===== config.mk =====
export PLATFORM = ihp-sg13g2
export DESIGN_NAME = fifo_thresholds
export DESIGN_NICKNAME = d
export VERILOG_FILES = /design/src/rtl/fifo_thresholds_pkg.sv /design/src/rtl/fifo_mem.sv /design/src/rtl/fifo_thresholds.sv
export SDC_FILE = /design/constraint.sdc
export NUM_CORES = 1
export LEC_CHECK = 0
export ABC_CLOCK_PERIOD_IN_PS = 1800
export BUFFER_PORTS_ARGS = -buffer_cell sg13g2_buf_2
export CORE_MARGIN = 20
export CORE_UTILIZATION = 60
export DETAILED_ROUTE_END_ITERATION = 10
export HOLD_SLACK_MARGIN = 0.06
export PLACE_DENSITY = 0.85
export RECOVER_POWER = 25
export SETUP_SLACK_MARGIN = 0.02
export SYNTH_ARGS = -nofsm -noshare
export SYNTH_HDL_FRONTEND = slang
export SYNTH_HIERARCHICAL = 1
export SYNTH_SLANG_ARGS = --single-unit
export TNS_END_PERCENT = 10

===== constraint.sdc =====
create_clock -name clk -period 1.8 [get_ports clk]
set_input_delay 0.18 -clock clk [delete_from_list [all_inputs] [get_ports clk]]
set_output_delay 0.18 -clock clk [all_outputs]
set_load 0.05 [all_outputs]

===== src/rtl/fifo_thresholds_pkg.sv =====
// Shared defaults for the lane FIFOs that surround the round-robin arbiter.
package fifo_thresholds_pkg;
  localparam int FT_DATA_WIDTH = 6;
  localparam int FT_ADDR_WIDTH = 3;
  localparam int FT_AF_LEVEL   = 6;
  localparam int FT_AE_LEVEL   = 2;
endpackage


===== src/rtl/fifo_mem.sv =====
// DEPTH x DATA_WIDTH storage: registered write port, asynchronous read port.
module fifo_mem #(
  parameter int DATA_WIDTH = 6,
  parameter int ADDR_WIDTH = 3
) (
  input  logic                  clk,
  input  logic                  we_i,
  input  logic [ADDR_WIDTH-1:0] waddr_i,
  input  logic [DATA_WIDTH-1:0] wdata_i,
  input  logic [ADDR_WIDTH-1:0] raddr_i,
  output logic [DATA_WIDTH-1:0] rdata_o
);
  localparam int DEPTH = 1 << ADDR_WIDTH;

  logic [DATA_WIDTH-1:0] mem_q [DEPTH];

  // Contents are deliberately left uninitialised; reads are masked while empty.
  always_ff @(posedge clk) begin
    if (we_i) mem_q[waddr_i] <= wdata_i;
  end

  assign rdata_o = mem_q[raddr_i];
endmodule


===== src/rtl/fifo_thresholds.sv =====
// Single-clock FWFT FIFO with almost-full/almost-empty thresholds and a sticky
// overflow/underflow flag. All outputs decode from registered state only.
module fifo_thresholds
  import fifo_thresholds_pkg::*;
#(
  parameter int DATA_WIDTH = FT_DATA_WIDTH,
  parameter int ADDR_WIDTH = FT_ADDR_WIDTH,
  parameter int AF_LEVEL   = FT_AF_LEVEL,
  parameter int AE_LEVEL   = FT_AE_LEVEL
) (
  input  logic                  clk,
  input  logic                  reset,
  input  logic                  push,
  input  logic [DATA_WIDTH-1:0] data_in,
  input  logic                  pop,
  output logic [DATA_WIDTH-1:0] data_out,
  output logic                  full,
  output logic                  empty,
  output logic                  almost_full,
  output logic                  almost_empty,
  output logic                  error,
  output logic [ADDR_WIDTH:0]   count
);
  localparam int                DEPTH   = 1 << ADDR_WIDTH;
  localparam logic [ADDR_WIDTH:0] DEPTH_C = (ADDR_WIDTH+1)'(DEPTH);
  localparam logic [ADDR_WIDTH:0] AF_C    = (ADDR_WIDTH+1)'(AF_LEVEL);
  localparam logic [ADDR_WIDTH:0] AE_C    = (ADDR_WIDTH+1)'(AE_LEVEL);

  logic [ADDR_WIDTH-1:0] wr_ptr_q, wr_ptr_d;
  logic [ADDR_WIDTH-1:0] rd_ptr_q, rd_ptr_d;
  logic [ADDR_WIDTH:0]   count_q, count_d;
  logic                  error_q, error_d;
  logic                  push_ok, pop_ok;
  logic [DATA_WIDTH-1:0] rdata;

  assign full         = (count_q == DEPTH_C);
  assign empty        = (count_q == '0);
  assign almost_full  = (count_q >= AF_C);
  assign almost_empty = (count_q <= AE_C);
  assign error        = error_q;
  assign count        = count_q;

  // A push into a full FIFO is fine when a pop frees the slot in the same cycle.
  assign push_ok = push && (!full || pop);
  assign pop_ok  = pop && !empty;

  always_comb begin
    wr_ptr_d = wr_ptr_q;
    rd_ptr_d = rd_ptr_q;
    count_d  = count_q;
    error_d  = error_q;
    if (push_ok) wr_ptr_d = wr_ptr_q + ADDR_WIDTH'(1);
    if (pop_ok)  rd_ptr_d = rd_ptr_q + ADDR_WIDTH'(1);
    case ({push_ok, pop_ok})
      2'b10:   count_d = count_q + (ADDR_WIDTH+1)'(1);
      2'b01:   count_d = count_q - (ADDR_WIDTH+1)'(1);
      default: count_d = count_q;
    endcase
    if ((push && full && !pop) || (pop && empty)) error_d = 1'b1;
  end

  always_ff @(posedge clk) begin
    if (reset) begin
      wr_ptr_q <= '0;
      rd_ptr_q <= '0;
      count_q  <= '0;
      error_q  <= 1'b0;
    end else begin
      wr_ptr_q <= wr_ptr_d;
      rd_ptr_q <= rd_ptr_d;
      count_q  <= count_d;
      error_q  <= error_d;
    end
  end

  fifo_mem #(
    .DATA_WIDTH (DATA_WIDTH),
    .ADDR_WIDTH (ADDR_WIDTH)
  ) u_mem (
    .clk     (clk),
    .we_i    (push_ok && !reset),
    .waddr_i (wr_ptr_q),
    .wdata_i (data_in),
    .raddr_i (rd_ptr_q),
    .rdata_o (rdata)
  );

  assign data_out = empty ? '0 : rdata;
endmodule

==> results of run 1 <==
-- cells in the mapped netlist, types with 2 or more instances --
master    count  area [sq um]
a21o_1        4          50.8
a21oi_1       8          72.6
a221oi_1      2          29.0
and2_1        9          81.6
buf_1         2          14.5
buf_2         2          18.1
buf_4         4          58.1
buf_8         5           118
dfrbpq_1     59          2890
inv_1         4          21.8
mux2_1       54           980
mux4_1       12           457
nand2_1       4          29.0
nand2b_1      6          54.4
nand3_1       3          27.2
nor2_1       11          79.8
nor2_2        6          65.3
nor2b_1       4          36.3
o21ai_1       5          45.4
tiehi         2          14.5
xnor2_1       3          43.5
xor2_1        4          58.1
-- state kept, by name, summed over array words and instances, names as in the netlist --
name / flops
u_mem/mem_q: 48
rd_ptr_q: 3
wr_ptr_q: 3
count: 4
error: 1
-- kinds of logic after synthesis --
| family | count (synthesis) | synth area share |
|---|---|---|
| compound gates | 19 | 0.0365 |
| flops | 59 | 0.533 |
| simple gates | 54 | 0.0936 |
| other cells | 2 | 0.00268 |
| xor+xnor | 7 | 0.0187 |
| mux | 66 | 0.265 |
| buf+inv | 18 | 0.0508 |
-- how the worst max path moves through the flow --
stage	end	start	depth (start not counted)	slack (ns)
global route	data_out[0]	rd_ptr_q[2]	5	0.05
floorplan	u_mem/mem_q[2][0]	count[0]	7	0.47
CTS	data_out[0]	rd_ptr_q[2]	5	0.11
finish	data_out[0]	rd_ptr_q[2]	5	0.15
detailed placement	data_out[0]	rd_ptr_q[2]	5	0.46
global placement	data_out[4]	rd_ptr_q[2]	5	0.49
-- what timing repair did --
action | CTS | global route
hold buffers | 1 | 0
gates resized for setup | 0 | 0
hold endpoints to repair | 2 | 0
-- worst reg2reg max path, delay by kind of cell (launching register included) --
family | cells | stage delay, ns
AO/OA/AOI/OAI | 1 | 0.21
flip-flops | 1 | 0.21
AND/OR/NAND/NOR | 4 | 0.70
multiplexers | 1 | 0.22
-- stage by stage --
step / cells / power [mW] / cell area (sq um) / setup WS (ns)
after global routing: 325 / 3.65 / 6310 / 0.0536
after CTS: 325 / 3.55 / 6330 / 0.113
after floorplan: 282 / 2.42 / 5840 / 0.469
after global placement: 302 / 2.49 / 5890 / 0.488
after detailed placement: 302 / 2.51 / 5890 / 0.463
final: 325 / 3.53 / 6310 / 0.150
-- area by class of cell --
class                   instances  share of cell area
inverters                       4             0.00345
clock buffers                  17              0.0621
repair buffers                 35              0.0495
tie cells                      59              0.0679
multi-input cells             146               0.355
clock inverters                 5             0.00431
flip-flops and latches         59               0.458
-- power groups by stage --
stage               Combinational (mW)  Sequential (mW)  Clock [mW]
finish                           0.384             2.11        1.04
global route                     0.416             2.12        1.11
CTS                              0.386             2.11        1.06
detailed placement               0.382             2.12           0
global placement                 0.373             2.12           0
floorplan                        0.316             2.10           0
-- layer usage --
layer | track usage | wire length (microns) | share of wire
Metal4 | 0 | 273 | 0.033
Metal2 | 0.180 | 4690 | 0.56
Metal5 | 0 | 0 | 0
Metal3 | 0.105 | 3390 | 0.41
==> impl_metrics.csv, run 1 <==
group,metric,value,unit
run_status,violations,"max-fanout violations",
setup_path,critPathKind,"flop to output pin",
finish,area_growth,16.3,%
power,combPwrFrac,0.109,
sta,drv_fanout,1,
route,viasPerCell,5.62,
setup_path,cp_max_fo,8,
sta,max_slew_margin,0.854,
sta,fin_hold_ws,0.0963,ns
setup_path,startpoint_type,"flop",
sta,setup_viol,0,
clocking,numCtsBuffers,17,
job,maxCapViolations,0,
setup_path,r2r_slack,0.35,ns
synth,synth-seq-area-share,0.533,
sta,worst_pin_slew,0.366,ns
synth,yosysWarnings,4,
sta,rsz0062_at_grt,"false",
finish,antenna_cells,0,
die,rows,24,
placed_design,gp_congestion,0.468,
finish,drive_gt1_frac,0.145,
route,drt_iter0_markers,92,
setup_path,r2r_cells,6,
sta,clock.fmax,606,MHz
synth,synth_cells,225,
die,ioPinCount,25,
sta,fin_skew,0.00241,ns
setup_path,crit_chain,"buf_8 -> mux4_1 -> mux2_1 -> and2_1 -> buf_2",
min_path,hp-class,"input port to flop",
power,clockPowerShare,0.294,
sta,slew_violations,0,
power,total_leakage_power,183,nW
setup_path,r2r-start,"count[0]",
min_path,hold_depth,2,
setup_path,worstPathArrival,1.47,ns
route,wl_per_cell,25.7,microns
placed_design,io_buffers,24,
min_path,hp-start,"data_in[4]",
min_path,hold_path_end,"u_mem/mem_q[2][4]",
setup_path,critPathSlowestCell,"dfrbpq_1",
finish,fin_util,0.735,
power,p_int,2.93,mW
route,wirelength,8.35,mm
setup_path,crit_path_end_kind,"output pin",
synth,syn_avg_cell_area,24.1,sq um
run_status,outcome,"finished, violations left",
route,ant_nets,0,
global_routing,grt_pass1_wl,13.1,mm
setup_path,crit_family,"flip-flops",
finish,seqCellArea,0.00289,sq mm
power,power_density,559,mW/mm^2
route,via_count,1826,
clocking,clockBufferDepth,2,
sta,min_period_over_period,0.917,
setup_path,crit_required,1.62,ns
global_routing,grt_use_total,0.0690,
setup_path,slowest_delay,0.41,ns
die,fp.coreArea,0.00858,sq mm
clocking,htree_levels,4,
synth,syn_area,0.00543,sq mm
sta,fin_crit,1.65,ns
clocking,cts_sinks,59,
synth,synth-main-ff-cell,"dfrbpq_1",
die,initial_utilization,0.632,
die,fp.dieArea,0.0182,sq mm
finish,fillCellCount,365,
global_routing,first_global_vias,1997,
clocking,clock_latency,0.33,ns
power,seq_power_share,0.597,
setup_path,cp_num_buf_inv,2,
clocking,postCtsSetupRepairBufs,0,
power,switching_share,0.171,
die,taps,0,
die,die_x,135,microns
sta,fin_setup_tns,0,ns
route,drc,0,
finish,layout_common_cells,"dfrbpq_1 (59), tiehi (59), mux2_1 (54), buf_2 (18), buf_8 (17)",
die,chipHeight,135,microns
sta,hold_viol,0,
route,first_pass_iters,5,
synth,ys_seq_elements,59,
global_routing,antenna_found_initial,0,
clocking,tritoncts,"built",
clocking,clk_pin_slew,0.03,ns
finish,layout.nets,332,
placed_design,dp_hpwl,6.23,mm
global_routing,gr-total-overflow,0,
synth,ys_types,34,
clocking,cts_root_buf,"buf_4",
power,switching_power,0.604,mW
global_routing,grt_max_degree,17,
setup_path,r2r-end,"u_mem/mem_q[7][1]",
power,irDropWorstVdd,11.6,mV
finish,multi_input_area,0.00224,sq mm
No activity file was read; power rests on OpenSTA's default activity.
==> run 2: changes to the inputs <==
Settings changed: SYNTH_HIERARCHICAL 1 to not set.
==> run 2 against run 1 <==
The flow still finishes with violations (max-fanout violations); worst setup slack got worse by 0.0090 ns; non-clock buffer count rose by 8; routed wire length rose by 7.2%; core utilization rose by 1.7 points; sequential power rose by 3%; critical path depth rose by 1; clock-buffer cell count did not move; synthesized cell count rose by 26%; first-iteration DRC count rose by 42%; sequential share of layout area rose by 0.53 points; largest cell class unchanged.
==> impl_metrics.csv, run 2 <==
group,metric,value,unit
synth,synth.most_common_cell,"dfrbpq_1",
setup_path,cp_max_fo,6,
setup_path,critPathKind,"flop to output pin",
sta,hold_viol,0,
die,die_x,136,microns
synth,ys_seq_elements,62,
sta,slew_violations,0,
finish,antenna_cells,0,
global_routing,grt_use_total,0.0728,
sta,worst_slack,0.141,ns
setup_path,r2r_slack,0.36,ns
clocking,clk_pin_slew,0.03,ns
job,maxCapViolations,0,
sta,min_period_over_period,0.922,
route,wirelength,8.95,mm
finish,largest_register_ffs,48,
finish,top_register,"u_mem.mem_q",
finish,layout.nets,397,
clocking,numCtsBuffers,17,
clocking,clockBufferDepth,2,
sta,drv_fanout,1,
sta,fin_crit,1.66,ns
sta,fin_skew,0.00276,ns
power,p_total,3.58,mW
sta,worst_pin_slew,0.536,ns
power,power_density,546,mW/mm^2
global_routing,first_global_vias,2233,
global_routing,grt_max_degree,17,
finish,multi_input_area,0.00230,sq mm
die,taps,0,
power,irDropWorstVdd,5.91,mV
placed_design,gp_congestion,0.470,
clocking,clock_latency,0.33,ns
die,fp.coreArea,0.00871,sq mm
setup_path,startpoint_type,"flop",
global_routing,gr-total-overflow,0,
synth,synth-main-ff-cell,"dfrbpq_1",
placed_design,dpl-instance-area,0.00616,sq mm
clocking,tritoncts,"built",
placed_design,dp.cells,366,
clocking,cts_root_buf,"buf_4",
finish,layout_common_cells,"dfrbpq_1 (62), tiehi (62), mux2_1 (48), nand2b_1 (28), buf_1 (24)",
route,viasPerCell,5.68,
setup_path,r2r-end,"u_mem.mem_q[3][2]",
route,drc,0,
route,wl_per_cell,23.1,microns
synth,synth_top_area_share,0.545,
die,rows,24,
synth,ys_top_cells_by_area,"dfrbpq_1 (54%), mux2_1 (16%), nand2b_1 (4.6%)",
min_path,hp-start,"data_in[4]",
setup_path,worstPathArrival,1.48,ns
die,initial_utilization,0.640,
die,chipHeight,136,microns
synth,synth_cells,284,
clocking,postCtsSetupRepairBufs,0,
finish,stdcell_count,387,
placed_design,dp_hpwl,6.60,mm
setup_path,r2r_cells,5,
synth,yosysTopAreaCell,"dfrbpq_1",
setup_path,crit_end,"data_out[5]",
synth,syn_avg_cell_area,19.6,sq um
finish,seqCellArea,0.00304,sq mm
route,via_count,2200,
setup_path,r2r-start,"count[3]",
finish,fillCellCount,359,
synth,synth-seq-area-share,0.545,
clocking,cts_sinks,62,
route,drt_iter0_markers,131,
synth,ys_types,31,
clocking,htree_levels,4,
clocking,cts_hold_buf,0,
sta,max_slew_margin,0.786,
setup_path,crit_path_end_kind,"output pin",
sta,rsz0062_at_grt,"false",
sta,fin_setup_tns,0,ns
clocking,cts_resized,0,
run_status,outcome,"finished, violations left",
route,first_pass_iters,4,
global_routing,grt_pass1_wl,14.3,mm
route,ant_nets,0,
power,total_leakage_power,176,nW
global_routing,antenna_found_initial,0,
run_status,violations,"max-fanout violations",
sta,fin_hold_ws,0.102,ns
die,fp.dieArea,0.0186,sq mm
sta,setup_viol,0,
setup_path,crit_required,1.62,ns
finish,area_growth,17.5,%
finish,fin_util,0.753,
synth,yosysWarnings,1,
finish,fin_area,0.00655,sq mm
sta,clock.fmax,603,MHz
placed_design,io_buffers,24,
finish,drive_gt1_frac,0.0982,
synth,syn_area,0.00558,sq mm
synth,synthTopCellsByCount,"dfrbpq_1 (62), mux2_1 (48), nand2b_1 (28)",
die,ioPinCount,25,
placed_design,dp_slack,0.422,ns
min_path,hp-class,"input port to flop",
==> run 2: cell families after synthesis <==
logic type | count (synthesis) | synth area share
AND/OR/NAND/NOR | 106 | 0.172
flip-flops | 62 | 0.545
multiplexers | 48 | 0.156
AO/OA/AOI/OAI | 38 | 0.0726
buffers and inverters | 24 | 0.0400
XOR/XNOR | 5 | 0.0130
other | 1 | 0.00130
==> run 2: layout make-up <==
cell class / count / area share
Sequential cell: 62 / 0.463
Multi-Input combinational cell: 197 / 0.350
Tie cell: 62 / 0.0687
Clock buffer: 17 / 0.0598
Timing Repair Buffer: 43 / 0.0529
Inverter: 4 / 0.00332
Clock inverter: 2 / 0.00166
==> run 2: worst max-delay path: stages, from the launching register on <==
cell,delay [ns]
dfrbpq_1,0.23
buf_1,0.14
nor2b_1,0.31
nand3_1,0.13
nand3_1,0.10
a221oi_1,0.06
buf_2,0.18
==> run 2: power breakdown <==
part / internal, mW / switching, mW
Combinational: 0.175 / 0.189
Sequential: 2.10 / 0.0663
Clock: 0.671 / 0.370
Total: 2.95 / 0.625
==> run 2: worst min-delay path by stage <==
stage | end | slack [ns] | cells after the start
after global placement | error | 0.27 | 2
after detailed placement | error | 0.29 | 2
after global routing | u_mem.mem_q[0][4] | 0.08 | 2
final | u_mem.mem_q[0][4] | 0.10 | 2
after CTS | u_mem.mem_q[0][4] | 0.09 | 2
after floorplan | u_mem.mem_q[5][0] | 0.30 | 1
==> run 2: per-layer routing <==
layer | track usage | wire length, microns | vias up
Metal1 | - | - | 1195
Metal2 | 0.186 | 4900 | 974
Metal3 | 0.114 | 3920 | 31
Metal4 | 0 | 136 | 0
Metal5 | 0 | 0 | -
==> run 3: changes to the inputs <==
Settings changed: ABC_CLOCK_PERIOD_IN_PS 1800 to 1700, CORE_UTILIZATION 60 to 59, PLACE_DENSITY 0.85 to 0.83, SLEW_MARGIN set to 25.
Clock period 1.8 ns to 1.7 ns, I/O delays scaled along.
==> run 3 against run 2 <==
The run still ends with max-fanout violations unresolved; routed wire length rose by 6.9%; clock-buffer cell count unchanged; clock power grew 7%; power rose by 6.7%; critical endpoint is now data_out[3]; largest cell class unchanged.
==> impl_metrics.csv, run 3 (same netlist as run 2, synthesis figures left out) <==
group,metric,value,unit
die,initial_utilization,0.609,
sta,setup_viol,0,
setup_path,crit_top_cell,"buf_2",
global_routing,grt_max_degree,17,
placed_design,io_buffers,24,
finish,fin_area,0.00659,sq mm
die,rows,25,
finish,antenna_cells,0,
global_routing,grt_pass1_wl,15.2,mm
sta,hold_viol,0,
finish,top_register,"u_mem.mem_q",
die,taps,0,
finish,fin_util,0.719,
power,total_leakage_power,199,nW
clocking,htree_levels,4,
sta,min_period_over_period,0.909,
finish,stdcell_count,390,
placed_design,gp_congestion,0.509,
global_routing,grt_use_total,0.0735,
sta,fin_skew,0.00313,ns
setup_path,slowest_delay,0.21,ns
global_routing,antenna_found_initial,0,
setup_path,startpoint_type,"flop",
setup_path,critPathKind,"flop to output pin",
setup_path,critPathSlowestCell,"dfrbpq_1",
sta,worst_slack,0.154,ns
clocking,clock_latency,0.33,ns
sta,fin_setup_tns,0,ns
die,fp.dieArea,0.0188,sq mm
job,maxCapViolations,0,
power,p_total,3.81,mW
clocking,clockBufferDepth,2,
finish,layout_common_cells,"dfrbpq_1 (62), tiehi (62), mux2_1 (48), nand2b_1 (28), buf_1 (24)",
placed_design,dp_slack,0.431,ns
setup_path,crit_path_end_kind,"output pin",
setup_path,cp_num_buf_inv,3,
power,irDropWorstVdd,4.92,mV
clocking,cts_root_buf,"buf_4",
route,wl_per_cell,24.5,microns
min_path,hold_depth,2,
power,power_density,579,mW/mm^2
sta,drv_fanout,1,
placed_design,dp_hpwl,7.15,mm
clocking,cts_sinks,62,
global_routing,gr-total-overflow,0,
sta,rsz0062_at_grt,"true",
sta,max_slew_margin,0.798,
sta,worst_pin_slew,0.506,ns
sta,fin_hold_ws,0.104,ns
placed_design,dp.cells,366,
die,die_x,137,microns
die,chipHeight,137,microns
clocking,clk_pin_slew,0.03,ns
clocking,numCtsBuffers,17,
setup_path,crit_required,1.53,ns
finish,largest_register_ffs,48,
route,first_pass_iters,4,
setup_path,crit_family,"buffers and inverters",
sta,slew_violations,0,
route,drt_iter0_markers,147,
min_path,hp-class,"input port to flop",
route,viasPerCell,5.77,
finish,area_growth,18.2,%
global_routing,first_global_vias,2357,
setup_path,cp.depth,5,
die,ioPinCount,25,
die,fp.coreArea,0.00916,sq mm
route,drc,0,
finish,layout.nets,400,
route,ant_nets,0,
route,wirelength,9.57,mm
setup_path,worstPathArrival,1.38,ns
setup_path,r2r_cells,4,
setup_path,cp_max_fo,8,
sta,fin_crit,1.55,ns
setup_path,crit_chain,"buf_1 -> buf_2 -> o21ai_1 -> a221oi_1 -> buf_2",
sta,clock.fmax,647,MHz
placed_design,dpl-instance-area,0.00616,sq mm
finish,drive_gt1_frac,0.103,
route,via_count,2250,
run_status,violations,"max-fanout violations",
run_status,outcome,"finished, violations left",
clocking,tritoncts,"built",
==> run 3: cell count changes in the layout (fill, tap and decap cells not counted), sizes merged <==
cell	change
buf	+2
dlygate4sd3	+1
==> run 3: routing by layer <==
layer   GRT usage  share of wire  wire [microns]
Metal2      0.196           0.57            5450
Metal3      0.109           0.41            3900
Metal5          0              0               0
Metal4          0          0.023             223
==> run 3: power by group <==
group / switching [mW] / total [mW] / internal [mW]
registers: 0.0725 / 2.30 / 2.23
logic: 0.210 / 0.401 / 0.190
clock network: 0.402 / 1.11 / 0.711
total: 0.685 / 3.81 / 3.13
==> run 3: worst register-to-register path: stages (launching register included) <==
cell	delay, ns
dfrbpq_1	0.23
nor3_1	0.33
a21oi_1	0.31
nand2_1	0.29
mux2_1	0.23
==> run 3: layout make-up <==
cell class / count / area [sq um]
sequential: 62 / 3040
fill: 410 / 2570
multi-input combinational: 197 / 2290
tie: 62 / 450
clock buffer: 17 / 392
timing repair buffer: 46 / 386
inverter: 4 / 21.8
clock inverter: 2 / 10.9
==> run 3: timing repair <==
item                                   CTS  global route
setup endpoints to repair                0             5
endpoints found under the hold margin    2             0
gates resized for setup                  0             3
setup buffers                            0             4
hold buffers                             1             0
==> run 3: path summary, 6_finish.rpt <==
kind	from	end	slack, ns
min reg2reg	error	error	0.30
max	flop	data_out[3]	0.15
max reg2reg	count[0]	u_mem.mem_q[3][5]	0.18
min	data_in[0]	u_mem.mem_q[1][0]	0.10
